## src/rtl/rv_constants.sv

```systemverilog
// Shared RV core constants: next-PC select encodings and fetch FSM states.
package rv_constants;

  localparam logic [1:0] PC_SOURCE_NEXT   = 2'd0;
  localparam logic [1:0] PC_SOURCE_BRANCH = 2'd1;
  localparam logic [1:0] PC_SOURCE_JAL    = 2'd2;
  localparam logic [1:0] PC_SOURCE_JALR   = 2'd3;

  typedef enum logic [1:0] {
    ST_IDLE  = 2'd0,
    ST_REQ   = 2'd1,
    ST_VALID = 2'd2,
    ST_HALT  = 2'd3
  } fetch_state_t;

endpackage

```

## src/rtl/pc_next_select.sv

```systemverilog
// Combinational next-PC mux with link value and alignment check.
module pc_next_select
  import rv_constants::*;
(
  input  logic [31:0] pc,
  input  logic [1:0]  pc_source,
  input  logic        take_branch,
  input  logic [31:0] branch_target,
  input  logic [31:0] jalr_target,
  output logic [31:0] pc_plus_4,
  output logic [31:0] next_pc,
  output logic        aligned
);

  assign pc_plus_4 = pc + 32'd4;

  always_comb begin
    next_pc = pc_plus_4;
    unique case (pc_source)
      PC_SOURCE_NEXT:   next_pc = pc_plus_4;
      PC_SOURCE_BRANCH: next_pc = take_branch ? branch_target : pc_plus_4;
      PC_SOURCE_JAL:    next_pc = branch_target;
      PC_SOURCE_JALR:   next_pc = {jalr_target[31:1], 1'b0};
      default:          next_pc = pc_plus_4;
    endcase
  end

  assign aligned = (next_pc[1:0] == 2'b00);

endmodule

```

## src/rtl/pc_fetch.sv

```systemverilog
// Instruction fetch: PC register, imem handshake FSM and held instruction.
module pc_fetch
  import rv_constants::*;
#(
  parameter logic [31:0] RESET_VECTOR = 32'h0040_0000
) (
  input  logic        clock,
  input  logic        reset_n,
  input  logic        take_branch,
  input  logic [1:0]  pc_source,
  input  logic [31:0] branch_target,
  input  logic [31:0] jalr_target,
  input  logic        retire,
  output logic        imem_req,
  output logic [31:0] imem_addr,
  input  logic        imem_ready,
  input  logic [31:0] imem_rdata,
  output logic [31:0] inst,
  output logic        inst_valid,
  output logic [31:0] pc,
  output logic [31:0] pc_plus_4,
  output logic        misaligned_trap
);

  fetch_state_t state;
  logic [31:0]  next_pc;
  logic         aligned;

  pc_next_select u_sel (
    .pc            (pc),
    .pc_source     (pc_source),
    .take_branch   (take_branch),
    .branch_target (branch_target),
    .jalr_target   (jalr_target),
    .pc_plus_4     (pc_plus_4),
    .next_pc       (next_pc),
    .aligned       (aligned)
  );

  assign imem_addr = pc;

  always_ff @(posedge clock or negedge reset_n) begin
    if (!reset_n) begin
      state           <= ST_IDLE;
      pc              <= RESET_VECTOR;
      inst            <= 32'h0;
      imem_req        <= 1'b0;
      inst_valid      <= 1'b0;
      misaligned_trap <= 1'b0;
    end else begin
      unique case (state)
        ST_IDLE: begin
          state    <= ST_REQ;
          imem_req <= 1'b1;
        end
        ST_REQ: begin
          if (imem_ready) begin
            inst       <= imem_rdata;
            state      <= ST_VALID;
            imem_req   <= 1'b0;
            inst_valid <= 1'b1;
          end
        end
        ST_VALID: begin
          if (retire) begin
            inst_valid <= 1'b0;
            if (aligned) begin
              pc       <= next_pc;
              state    <= ST_REQ;
              imem_req <= 1'b1;
            end else begin
              misaligned_trap <= 1'b1;
              state           <= ST_HALT;
            end
          end
        end
        ST_HALT: begin
          imem_req   <= 1'b0;
          inst_valid <= 1'b0;
        end
        default: state <= ST_IDLE;
      endcase
    end
  end

endmodule

```

## config.mk

```make
export PLATFORM = ihp-sg13g2
export DESIGN_NAME = pc_fetch
export DESIGN_NICKNAME = d
export VERILOG_FILES = /design/src/rtl/rv_constants.sv /design/src/rtl/pc_next_select.sv /design/src/rtl/pc_fetch.sv
export SDC_FILE = /design/constraint.sdc
export NUM_CORES = 1
export LEC_CHECK = 0
export ABC_AREA = 1
export ABC_CLOCK_PERIOD_IN_PS = 2700
export BUFFER_PORTS_ARGS = -buffer_cell sg13g2_buf_4
export CAP_MARGIN = 20
export CELL_PAD_IN_SITES_DETAIL_PLACEMENT = 0
export CELL_PAD_IN_SITES_GLOBAL_PLACEMENT = 1
export CORE_ASPECT_RATIO = 2
export CORE_MARGIN = 22
export CORE_UTILIZATION = 34
export CTS_BUF_LIST = sg13g2_buf_16
export CTS_CLUSTER_SIZE = 8
export DETAILED_ROUTE_END_ITERATION = 16
export PLACE_DENSITY_LB_ADDON = 0.2
export SETUP_SLACK_MARGIN = 0.4
export SLEW_MARGIN = 20
export SYNTH_ARGS = -nofsm -noshare
export SYNTH_HDL_FRONTEND = slang
export SYNTH_SLANG_ARGS = --single-unit
```

## constraint.sdc

```tcl
create_clock -name clock -period 2.7 [get_ports clock]
set_input_delay 0.27 -clock clock [delete_from_list [all_inputs] [get_ports clock]]
set_output_delay 0.27 -clock clock [all_outputs]
set_load 0.03 [all_outputs]
```

### Yosys cells after proc, flatten, opt, wreduce, memory -nomap -nowiden

Index checks and enable logic that the tools add are counted.

| word-level totals | value |
|---|---|
| register bits after elaboration | 69 |
| ROM bits | 0 |
| memories kept | 0 |
| bits of input ports | 103 |
| output and inout port bits | 131 |
| logic and storage cells | 41 |
| bits in writable memories | 0 |
| latch bits | 0 |

| operators by class | value |
|---|---|
| bitwise operators | 1 |
| equality and inequality tests | 9 |
| magnitude comparators | 0 |
| add/sub/neg operators | 1 |
| shift operators | 0 |
| reduce and logical (&&, ||, !) cells | 11 |
| divide/modulo/power cells | 0 |
| multipliers | 0 |
| mux-type cells | 13 |

Operators by type and width:

| operator | count |
|---|---|
| one-hot mux 32 bit (4 select lines) | 1 |
| adder 32 x 3 -> 32 bit (second input constant) | 1 |
| 2-to-1 mux 32 bit | 1 |
| AND reduction 3 bit | 5 |
| == test 2 bit (second input constant) | 4 |
| logical NOT 2 bit | 3 |
| 2-to-1 mux 2 bit | 3 |
| inequality test 2 bit (second input constant) | 3 |
| one-hot mux 2 bit (3 select lines) | 1 |
| nonzero test 3 bit | 2 |
| 2-to-1 mux 1 bit | 5 |
| == test 2 x 1 -> 1 bit (second input constant) | 2 |
| one-hot mux 1 bit (4 select lines) | 1 |
| one-hot mux 1 bit (3 select lines) | 1 |
| AND reduction 2 bit | 1 |
| inverter 1 bit | 1 |

### Longest topological paths before layout

Gate-level depths: netlist (run 1).

| depth | value |
|---|---|
| word-level depth | 7 |
| gate-level depth with buffers | 14 |
| depth with buffers taken out | 14 |

### Modules after synthesis

Synthesis (run 1) repeated with hierarchy kept, for this count alone.

| second synthesis, totals | value |
|---|---|
| cell total of the unflattened synthesis | 497 |
| area, all modules | 7377.0 µm² |

Modules (own cells, without submodules):

| module | sequential area each (µm²) | instances | cells an instance | area an instance (µm²) |
|---|---|---|---|---|
| pc_fetch | 3380.2 | 1 | 268 | 5435.9 |
| pc_next_select | 0.0 | 1 | 229 | 1941.1 |

### Worst setup path before layout (run 1)

No wires, ideal clock.

| path | value |
|---|---|
| kind | register to output |
| from | register pc[3], in the netlist imem_addr[3] |
| to | output port pc_plus_4[31] |
| path slack | 0.172 ns |
| required time | 2.430 ns |
| arrival | 2.258 ns |
| stages on the path, launching flop included | 14 |
| path buffers | 0 |
| cell sequence | dfrbpq_1 > nand2_2 > nor3_2 > nand4_1 > nor3_2 > nand4_1 > nor3_2 > nand4_1 > nor3_2 > nand4_1 > nor3_2 > nand2_2 > nand2_2 > and2_1 |

| on the way | value |
|---|---|
| word-level cells in the longest chain between the ends | 1 |

RTL lines:

| what | line | RTL |
|---|---|---|
| from (decl) | pc_fetch.sv:20 | `output logic [31:0] pc,` |
| from (signal assigned) | pc_fetch.sv:68 | `pc <= next_pc;` |
| adder 32 x 3 -> 32 bit | pc_next_select.sv:15 | `assign pc_plus_4 = pc + 32'd4;` |
| to (decl) | pc_fetch.sv:21 | `output logic [31:0] pc_plus_4,` |

Every way passes these cells.

### Final worst setup path (run 1)

| path | value |
|---|---|
| from | register pc[3], in the netlist imem_addr[3] |
| to | output port pc_plus_4[5] |

Same word-level chain as after synthesis.

==> flow_summary.toml, run 1 <==
[floorplanning]
dieArea_um2 = 34200
start_util_pct = 34.8
tapCellCount = 0
die_h_um = 241
coreArea_um2 = 18900
rows = 51
die_w_um = 142
io-pin-count = 234

[placed_design]
gp_congestion = 0.607
place_hpwl_mm = 17.8
port_buffers = 232
dp_cells = 609

[pwr]
max-vdd-ir-drop_mv = 4.79
pwr_density_cell_nw_per_um2 = 579
p_leak_nw = 573
fin_total_pwr_mw = 6.59

[clocking]
numCtsBuffers = 17
hold_buffers = 0
cts_tree = "done"
clkSinkCount = 69
clk_latency_ps = 220
clockBufferDepth = 2
htree_levels = 4
path_clk_slew_ps = 20
cts.root.buffer_cell = "buf_16"

[final_layout]
antenna_cells = 0
nets = 795
post-route-util_pct = 60.4
finalNonFillerCells = 705
syn_to_final_growth_pct = 73.4
drive_gt1_share_pct = 42.8

[timing]
worstMarginPinSlew_ps = 332
fmax_ghz = 0.392
fin_crit_ps = 2550
post-route-period-util_pct = 94.4
finalHoldViolations = 0
slew_viol_final = 0
grt_setup_unrepaired = "true"
relSlewSlack_pct = 86.7
finalSetupViolations = 0
fin_worst_skew_ps = 9.30
drv_fanout = 1

[critical_path]
slowest_stage = "dfrbpq_2"
crit_fanout = 2
cp_common_cell = "buf_1"
start_kind = "flip-flop"
critPathMaxStageDelay_ps = 190
crit_path_end_kind = "output pin"
path_class = "reg -> out"
worstPathRequired_ps = 2430
critPathArrivalTime_ps = 2280

[synth]
ys.flop_type = "dfrbpq_1"
ys_warn_count = 1
syn_area_um2 = 6570
ys_ff_latch = 69
synthCells = 388
synth_area_leaders = "dfrbpq_1, mux2_1, buf_1, a22oi_1, nand2_1"
yosys.cell_types.count = 27
synth_commonest_cells = "dfrbpq_1, buf_1, nand2_1"
syn_nets = 491
synth_top_cell_by_area = "dfrbpq_1"
synth.most_common_cell = "dfrbpq_1"
synth.top_cell.area_share_pct = 51.4
synth_area_per_cell_um2 = 16.9
yosysSeqAreaShare_pct = 51.4

[drt]
drc = 0
vias = 3728
antenna_left = 0
wl_metal4_um = 564
metal3_length_mm = 10.8
drt-metal2-wl_mm = 10.3
drt_first_pass_iters = 4
post_drt_wl_per_cell_um = 30.7
vias_per_cell = 5.29
wl_mm = 21.7
drt_iter0_markers = 152

[run]
maxCapViolations = 0

[global_route]
grt-ovfl-total = 0
grt_max_degree = 17
grt_pass1_vias = 3976
grt_usage_pct = 8.52
antenna_found_initial = 0
grt_pass1_wl_mm = 30.6

[status]
outcome = "finished with violations"
violations = "fanout limit"

[hold_path]
hold_path.class = "in -> reg"
## worst paths after layout
path / start / endpoint / slack (ps) / cells past startpoint
max: imem_addr[3] / pc_plus_4[5] / 150 / 28
min: imem_rdata[12] / inst[12] / 250 / 2
max reg2reg: imem_addr[3] / imem_addr[5] / 410 / 31
min reg2reg: misaligned_trap / misaligned_trap / 300 / 2
max in group asynchronous: reset_n / inst[16] / 1720 / 4
min in group asynchronous: reset_n / state[1] / 280 / 1
## what timing repair did
action | 4_1_cts | 5_1_grt
endpoints found under the setup margin | 20 | 22
pin swaps | 10 | 17
gates resized for setup | 4 | 34
setup buffers | 25 | 39
## per-stage QoR
| stage | hold slack [ps] | setup TNS (ps) | worst slack (ps) | area (um2) |
|---|---|---|---|---|
| detailed placement | 294 | 0 | 23.1 | 9880 |
| finish | 246 | 0 | 152 | 11400 |
| global placement | 284 | 0 | 91.9 | 9880 |
| CTS | 214 | 0 | 199 | 11000 |
| global route | 206 | -139 | -62.1 | 11400 |
| floorplan | 318 | 0 | 209 | 6600 |
## worst max-delay path, delay by kind of cell, from the launching register on
family	cells	cell delay, ps
DFF	1	190
buffers and inverters	24	1640
and+or+nand+nor	4	240
## registers in the layout, summed over array words and instances (netlist names)
| signal | cells |
|---|---|
| imem_addr | 32 |
| imem_req | 1 |
| inst | 32 |
| inst_valid | 1 |
| misaligned_trap | 1 |
| state | 2 |
## area by class of cell
type | instances | area (um2)
Inverter | 42 | 243
Multi-Input combinational cell | 225 | 2650
Clock inverter | 15 | 81.6
Sequential cell | 69 | 3390
Clock buffer | 17 | 771
Fill cell | 1024 | 7480
Timing Repair Buffer | 337 | 4260
## metal layers
| layer | track usage [%] | share of wire (%) | vias up |
|---|---|---|---|
| Metal4 | 0.148 | 2.6 | 2 |
| Metal5 | 0 | 0.018 | - |
| Metal1 | - | - | 1980 |
| Metal2 | 19.6 | 48 | 1663 |
| Metal3 | 14.8 | 50 | 83 |
## power by group
part	internal [mW]	total, mW	switching (mW)
Combinational	1.39	3.00	1.60
Sequential	2.03	2.30	0.271
Clock	0.923	1.30	0.373
Total	4.35	6.59	2.25
## cell usage in the layout, fill, tap and decap left out
cell type / count
and2_2: 4
nand2_2: 14
dfrbpq_2: 4
nand2b_1: 2
nor3_2: 5
buf_8: 10
dfrbpq_1: 65
nor2_2: 8
a21o_1: 3
buf_1: 93
inv_4: 2
xnor2_1: 19
nand3_1: 9
a221oi_1: 21
nor2_1: 13
inv_2: 2
and3_1: 1
nand4_1: 4
o21ai_1: 8
nand2b_2: 1
nor2b_1: 2
nand2_1: 33
a22oi_1: 31
xor2_1: 2
nor4_1: 1
a21oi_1: 10
inv_1: 53
mux2_1: 32
nor3_1: 1
a21oi_2: 1
buf_4: 225
buf_16: 17
buf_2: 9
## cell families (layout without fill, tap and decap cells)
group	after synthesis	in the layout	synth area share, %
compound gates	74	74	13.0
buf+inv	94	411	9.42
simple gates	98	98	12.7
mux	32	32	8.84
xor+xnor	21	21	4.64
flops	69	69	51.4
Note: power is estimated with default switching activity, not from simulation.
==> run 2: changes to the inputs <==
ABC_CLOCK_PERIOD_IN_PS = 3250   (was 2700)
CORE_UTILIZATION = 37   (was 34)
clock period = 3.25 ns   (was 2.7 ns; I/O delays follow)
==> flow_summary.toml, run 2 (same netlist as run 1, synthesis figures left out) <==
[clocking]
clkSinkCount = 69
cts_tree = "done"
clockBufferDepth = 2
htree_levels = 4
hold_buffers = 0
path_clk_slew_ps = 20
clk_latency_ps = 220
cts.root.buffer_cell = "buf_16"
numCtsBuffers = 17

[floorplanning]
coreArea_um2 = 17400
io-pin-count = 234
start_util_pct = 37.7
dieArea_um2 = 32100
die_w_um = 138
die_h_um = 232
tapCellCount = 0
rows = 49

[hold_path]
hold_path.class = "reg -> reg"

[global_route]
grt-ovfl-total = 0
grt_usage_pct = 9.09
grt_pass1_wl_mm = 30.6
antenna_found_initial = 0
grt_max_degree = 17
grt_pass1_vias = 3803

[pwr]
power_frac_clock_pct = 20.2
power.switching_mw = 1.84
fin_total_pwr_mw = 5.35
p_int_mw = 3.51
max-vdd-ir-drop_mv = 7.15
p_leak_nw = 520
pwr_density_cell_nw_per_um2 = 495
sw_frac_of_total_pct = 34.4
combPwrFrac_pct = 44.2
seq_power_share_pct = 35.6

[drt]
wl_mm = 21.0
drc = 0
vias = 3618
antenna_left = 0
drt_first_pass_iters = 4
vias_per_cell = 5.57
drt_iter0_markers = 157
post_drt_wl_per_cell_um = 32.4

[status]
outcome = "finished with violations"
violations = "fanout limit"

[critical_path]
cp_common_cell = "nor3_2"
worstPathRequired_ps = 2920
r2r-start = "imem_addr[2]"
ff2ff_path_depth = 16
crit_chain = "nand2_2 -> nor3_2 -> nand4_1 -> nor3_2 -> nand4_1 -> nor3_2 -> nand4_1 -> buf_2 -> nor3_2 -> nand4_1 -> buf_4 -> nor3_2 -> nand2_2 -> nand2_2 -> and2_1 -> buf_8"
path_class = "reg -> out"
critPathArrivalTime_ps = 2320
worst-path-buf-inv = 3
crit_fanout = 4
cp_num_cells = 16
r2r_end = "imem_addr[31]"
rrSetupSlack_ps = 1070
crit_end = "pc_plus_4[31]"
cp_top_family = "simple AND/OR/NAND/NOR gates"
crit_path_end_kind = "output pin"
start_kind = "flip-flop"
critPathLaunch = "imem_addr[2]"
slowest_stage = "dfrbpq_2"
critPathMaxStageDelay_ps = 180

[timing]
finalSetupViolations = 0
fin_crit_ps = 2640
fin_tns_setup_ps = 0
grt_setup_unrepaired = "true"
fmax_ghz = 0.379
post-route-period-util_pct = 81.3
fin_worst_skew_ps = 7.88
finalHoldViolations = 0
drv_fanout = 1
slew_viol_final = 0
relSlewSlack_pct = 85.9
worstMarginPinSlew_ps = 352

[final_layout]
mostFrequentLayoutCell = "buf_4"
layout_common_cells = "buf_4, dfrbpq_1, inv_1, buf_1, nand2_1"
antenna_cells = 0
syn_to_final_growth_pct = 64.4
nFillCells = 889
drive_gt1_share_pct = 41.1
nets = 743

[placed_design]
port_buffers = 232
gp_congestion = 0.651
place_hpwl_mm = 17.8

[run]
maxCapViolations = 0
-- run 2: cell count changes in the layout (fill, tap and decap cells not counted), sizes merged --
cell  previous run  this run
inv             57        53
buf            354       302
-- run 2: per-stage QoR --
step / cells / utilization [%] / hold WS [ps] / setup WS (ps) / area [um2]
after floorplan: 388 / - / 318 / 667 / 6570
after CTS: 639 / 61.5 / 279 / 423 / 10700
final: 649 / 62.0 / 286 / 608 / 10800
after detailed placement: 605 / 56.4 / 279 / 145 / 9830
after global routing: 649 / 62.0 / 248 / 359 / 10800
after global placement: 605 / 56.4 / 281 / 250 / 9830
-- run 2: layer usage --
layer	wire length (um)	up-vias	GRT usage (%)
Metal3	10500	71	15.5
Metal5	0	-	0
Metal2	10300	1672	21.5
Metal1	-	1875	-
Metal4	284	0	0
-- run 2: power groups by stage --
stage	clock [mW]	sequential [mW]	combinational, mW
3_3_place_gp	0	1.91	2.35
4_1_cts	1.09	1.92	2.37
2_1_floorplan	0	2.19	0.935
3_5_place_dp	0	1.91	2.37
6_report	1.08	1.91	2.37
5_1_grt	1.13	1.95	2.50
-- run 2: area by class of cell --
type                    count  area (um2)  share of cell area (%)
repair buffers            285        3780                    35.0
flip-flops and latches     69        3390                    31.4
multi-input cells         225        2570                    23.8
clock buffers              17         771                    7.14
inverters                  42         234                    2.17
clock inverters            11        59.9                   0.554
-- run 2: worst min path at each step --
stage	from	to	slack, ps	cells past startpoint
floorplan	state[1]	misaligned_trap	320	2
detailed placement	misaligned_trap	misaligned_trap	280	2
finish	misaligned_trap	misaligned_trap	290	2
global placement	misaligned_trap	misaligned_trap	280	2
CTS	imem_rdata[2]	inst[2]	280	2
global route	imem_rdata[18]	inst[18]	250	2
-- run 2: worst register-to-register path: stages, from the launching register on --
cell      delay (ps)
dfrbpq_2         180
nand2_2           60
nor3_2           160
nand4_1          180
nor3_2           140
nand4_1          160
nor3_2           170
nand4_1          120
buf_2            120
nor3_2           130
nand4_1          130
buf_4            120
nor3_2           110
nand2_2           80
nand2_2           40
nand3_1           70
a21oi_1           80
-- run 2: repair_timing --
action,CTS,global route
setup endpoints to repair,11,6
pin swaps,5,11
setup buffers,6,10
resized for setup,0,5
==> run 3: changes to the inputs <==
ABC_CLOCK_PERIOD_IN_PS = 2200   (was 3250)
CORE_UTILIZATION = 31   (was 37)
clock period = 2.2 ns   (was 3.25 ns; I/O delays follow)
==> flow_summary.toml, run 3 (same netlist as run 1, synthesis figures left out) <==
[pwr]
max-vdd-ir-drop_mv = 8.23
pwr_density_cell_nw_per_um2 = 716
p_leak_nw = 694

[floorplanning]
die_h_um = 250
io-pin-count = 234
start_util_pct = 31.3
dieArea_um2 = 36700
coreArea_um2 = 21000
die_w_um = 147
rows = 54
tapCellCount = 0

[clocking]
cts_tree = "done"
clkSinkCount = 69
path_clk_slew_ps = 30
cts.root.buffer_cell = "buf_16"
clk_latency_ps = 210
hold_buffers = 0
clockBufferDepth = 2
numCtsBuffers = 17
htree_levels = 4

[timing]
finalSetupViolations = 11
finalWorstSetupSlack_ps = -344
fin_crit_ps = 2540
fmax_ghz = 0.393
hold-worst-slack_ps = 196
relSlewSlack_pct = 89.4
fin_worst_skew_ps = 4.08
post-route-period-util_pct = 116
worstMarginPinSlew_ps = 266
drv_fanout = 1
fin_tns_setup_ps = -2030
slew_viol_final = 0
finalHoldViolations = 0
grt_setup_unrepaired = "true"

[critical_path]
r2r_end = "imem_addr[5]"
worstPathRequired_ps = 1980
rrSetupSlack_ps = -230
slowest_stage = "dfrbpq_2"
crit_fanout = 2
crit_path_end_kind = "output pin"
r2r-start = "imem_addr[2]"
ff2ff_path_depth = 32
critPathArrivalTime_ps = 2320
cp_common_cell = "buf_1"
path_class = "reg -> out"
start_kind = "flip-flop"
critPathMaxStageDelay_ps = 190

[drt]
wl_metal4_um = 567
post_drt_wl_per_cell_um = 30.5
wl_mm = 21.9
vias_per_cell = 5.33
antenna_left = 0
drt_iter0_markers = 155
highest_layer = "Metal5"
drt-metal2-wl_mm = 10.4
drc = 0
vias = 3824
metal3_length_mm = 10.9
drt_first_pass_iters = 4

[hold_path]
min_delay_worst_endpoint = "inst[25]"
hold_start = "imem_rdata[25]"
hold-path-cell-count = 2
hold_path.class = "in -> reg"

[global_route]
grt_usage_pct = 8.16
grt_pass1_wl_mm = 31.5
antenna_found_initial = 0
grt_max_degree = 17
grt_pass1_vias = 4091
grt-ovfl-total = 0

[final_layout]
drive_gt1_share_pct = 42.9
syn_to_final_growth_pct = 74.8
post-route-util_pct = 54.8
multi_input_area_um2 = 2640
nFillCells = 1195
mostFrequentLayoutCell = "buf_4"
seq_area_um2 = 3390
antenna_cells = 0
layout_common_cells = "buf_4, buf_1, dfrbpq_1, inv_1, nand2_1"
nets = 808

[run]
maxCapViolations = 0

[placed_design]
gp_congestion = 0.634
port_buffers = 232
post-place-ws_ps = -5.50
place_hpwl_mm = 18.0

[status]
outcome = "finished with violations"
violations = "fanout limit, setup timing"
run 3: cell count changes in the layout (fill, tap and decap cells not counted), moves of 7 or more:
cell and change:
buf_8 +8, buf_1 +50, nor2_2 +9, buf_2 +13
nor2_1 -9, nand2_2 +7, nand2_1 -7
run 3: worst max path at each step:
| stage | from | to | slack (ps) | cells past startpoint |
|---|---|---|---|---|
| finish | imem_addr[2] | pc_plus_4[5] | -340 | 28 |
| detailed placement | imem_addr[5] | pc_plus_4[31] | -6 | 16 |
| CTS | imem_addr[3] | pc_plus_4[31] | -200 | 15 |
| floorplan | imem_addr[3] | imem_addr[27] | -200 | 12 |
| global placement | imem_addr[5] | pc_plus_4[31] | 40 | 16 |
| global route | imem_addr[2] | pc_plus_4[5] | -530 | 28 |
run 3: where the power goes:
part | total (mW) | switching (mW) | internal (mW)
clock network | 1.62 | 0.485 | 1.13
registers | 2.82 | 0.333 | 2.49
logic | 3.79 | 1.99 | 1.80
run 3: stage by stage:
step	power [mW]	instance area [um2]	std cells
finish	8.23	11500	718
global route	8.61	11500	718
CTS	8.16	11200	694
detailed placement	6.37	10100	632
global placement	6.34	10100	632
floorplan	4.64	6620	388
run 3: layout make-up:
type / instances / share of cell area [%]
multi-input combinational: 225 / 23.0
clock inverter: 15 / 0.711
inverter: 42 / 2.12
sequential: 69 / 29.5
clock buffer: 17 / 6.71
timing repair buffer: 350 / 38.0
run 3: layer usage:
metal   vias to the layer above  track usage [%]
Metal5                        -                0
Metal4                        2            0.204
Metal3                       77             14.1
Metal2                     1738             18.9
Metal1                     2007                -
run 3: timing repair:
item / in CTS / in global routing
resized for setup: 12 / 25
endpoints found under the setup margin: 26 / 38
setup buffers: 30 / 24
pin swaps: 2 / 14
gates cloned: 0 / 0
run 3: critical path: cells and delay by family (launching register included):
| kind | cells | cell delay [ps] |
|---|---|---|
| and+or+nand+nor | 4 | 250 |
| buffers and inverters | 24 | 1660 |
| DFF | 1 | 190 |
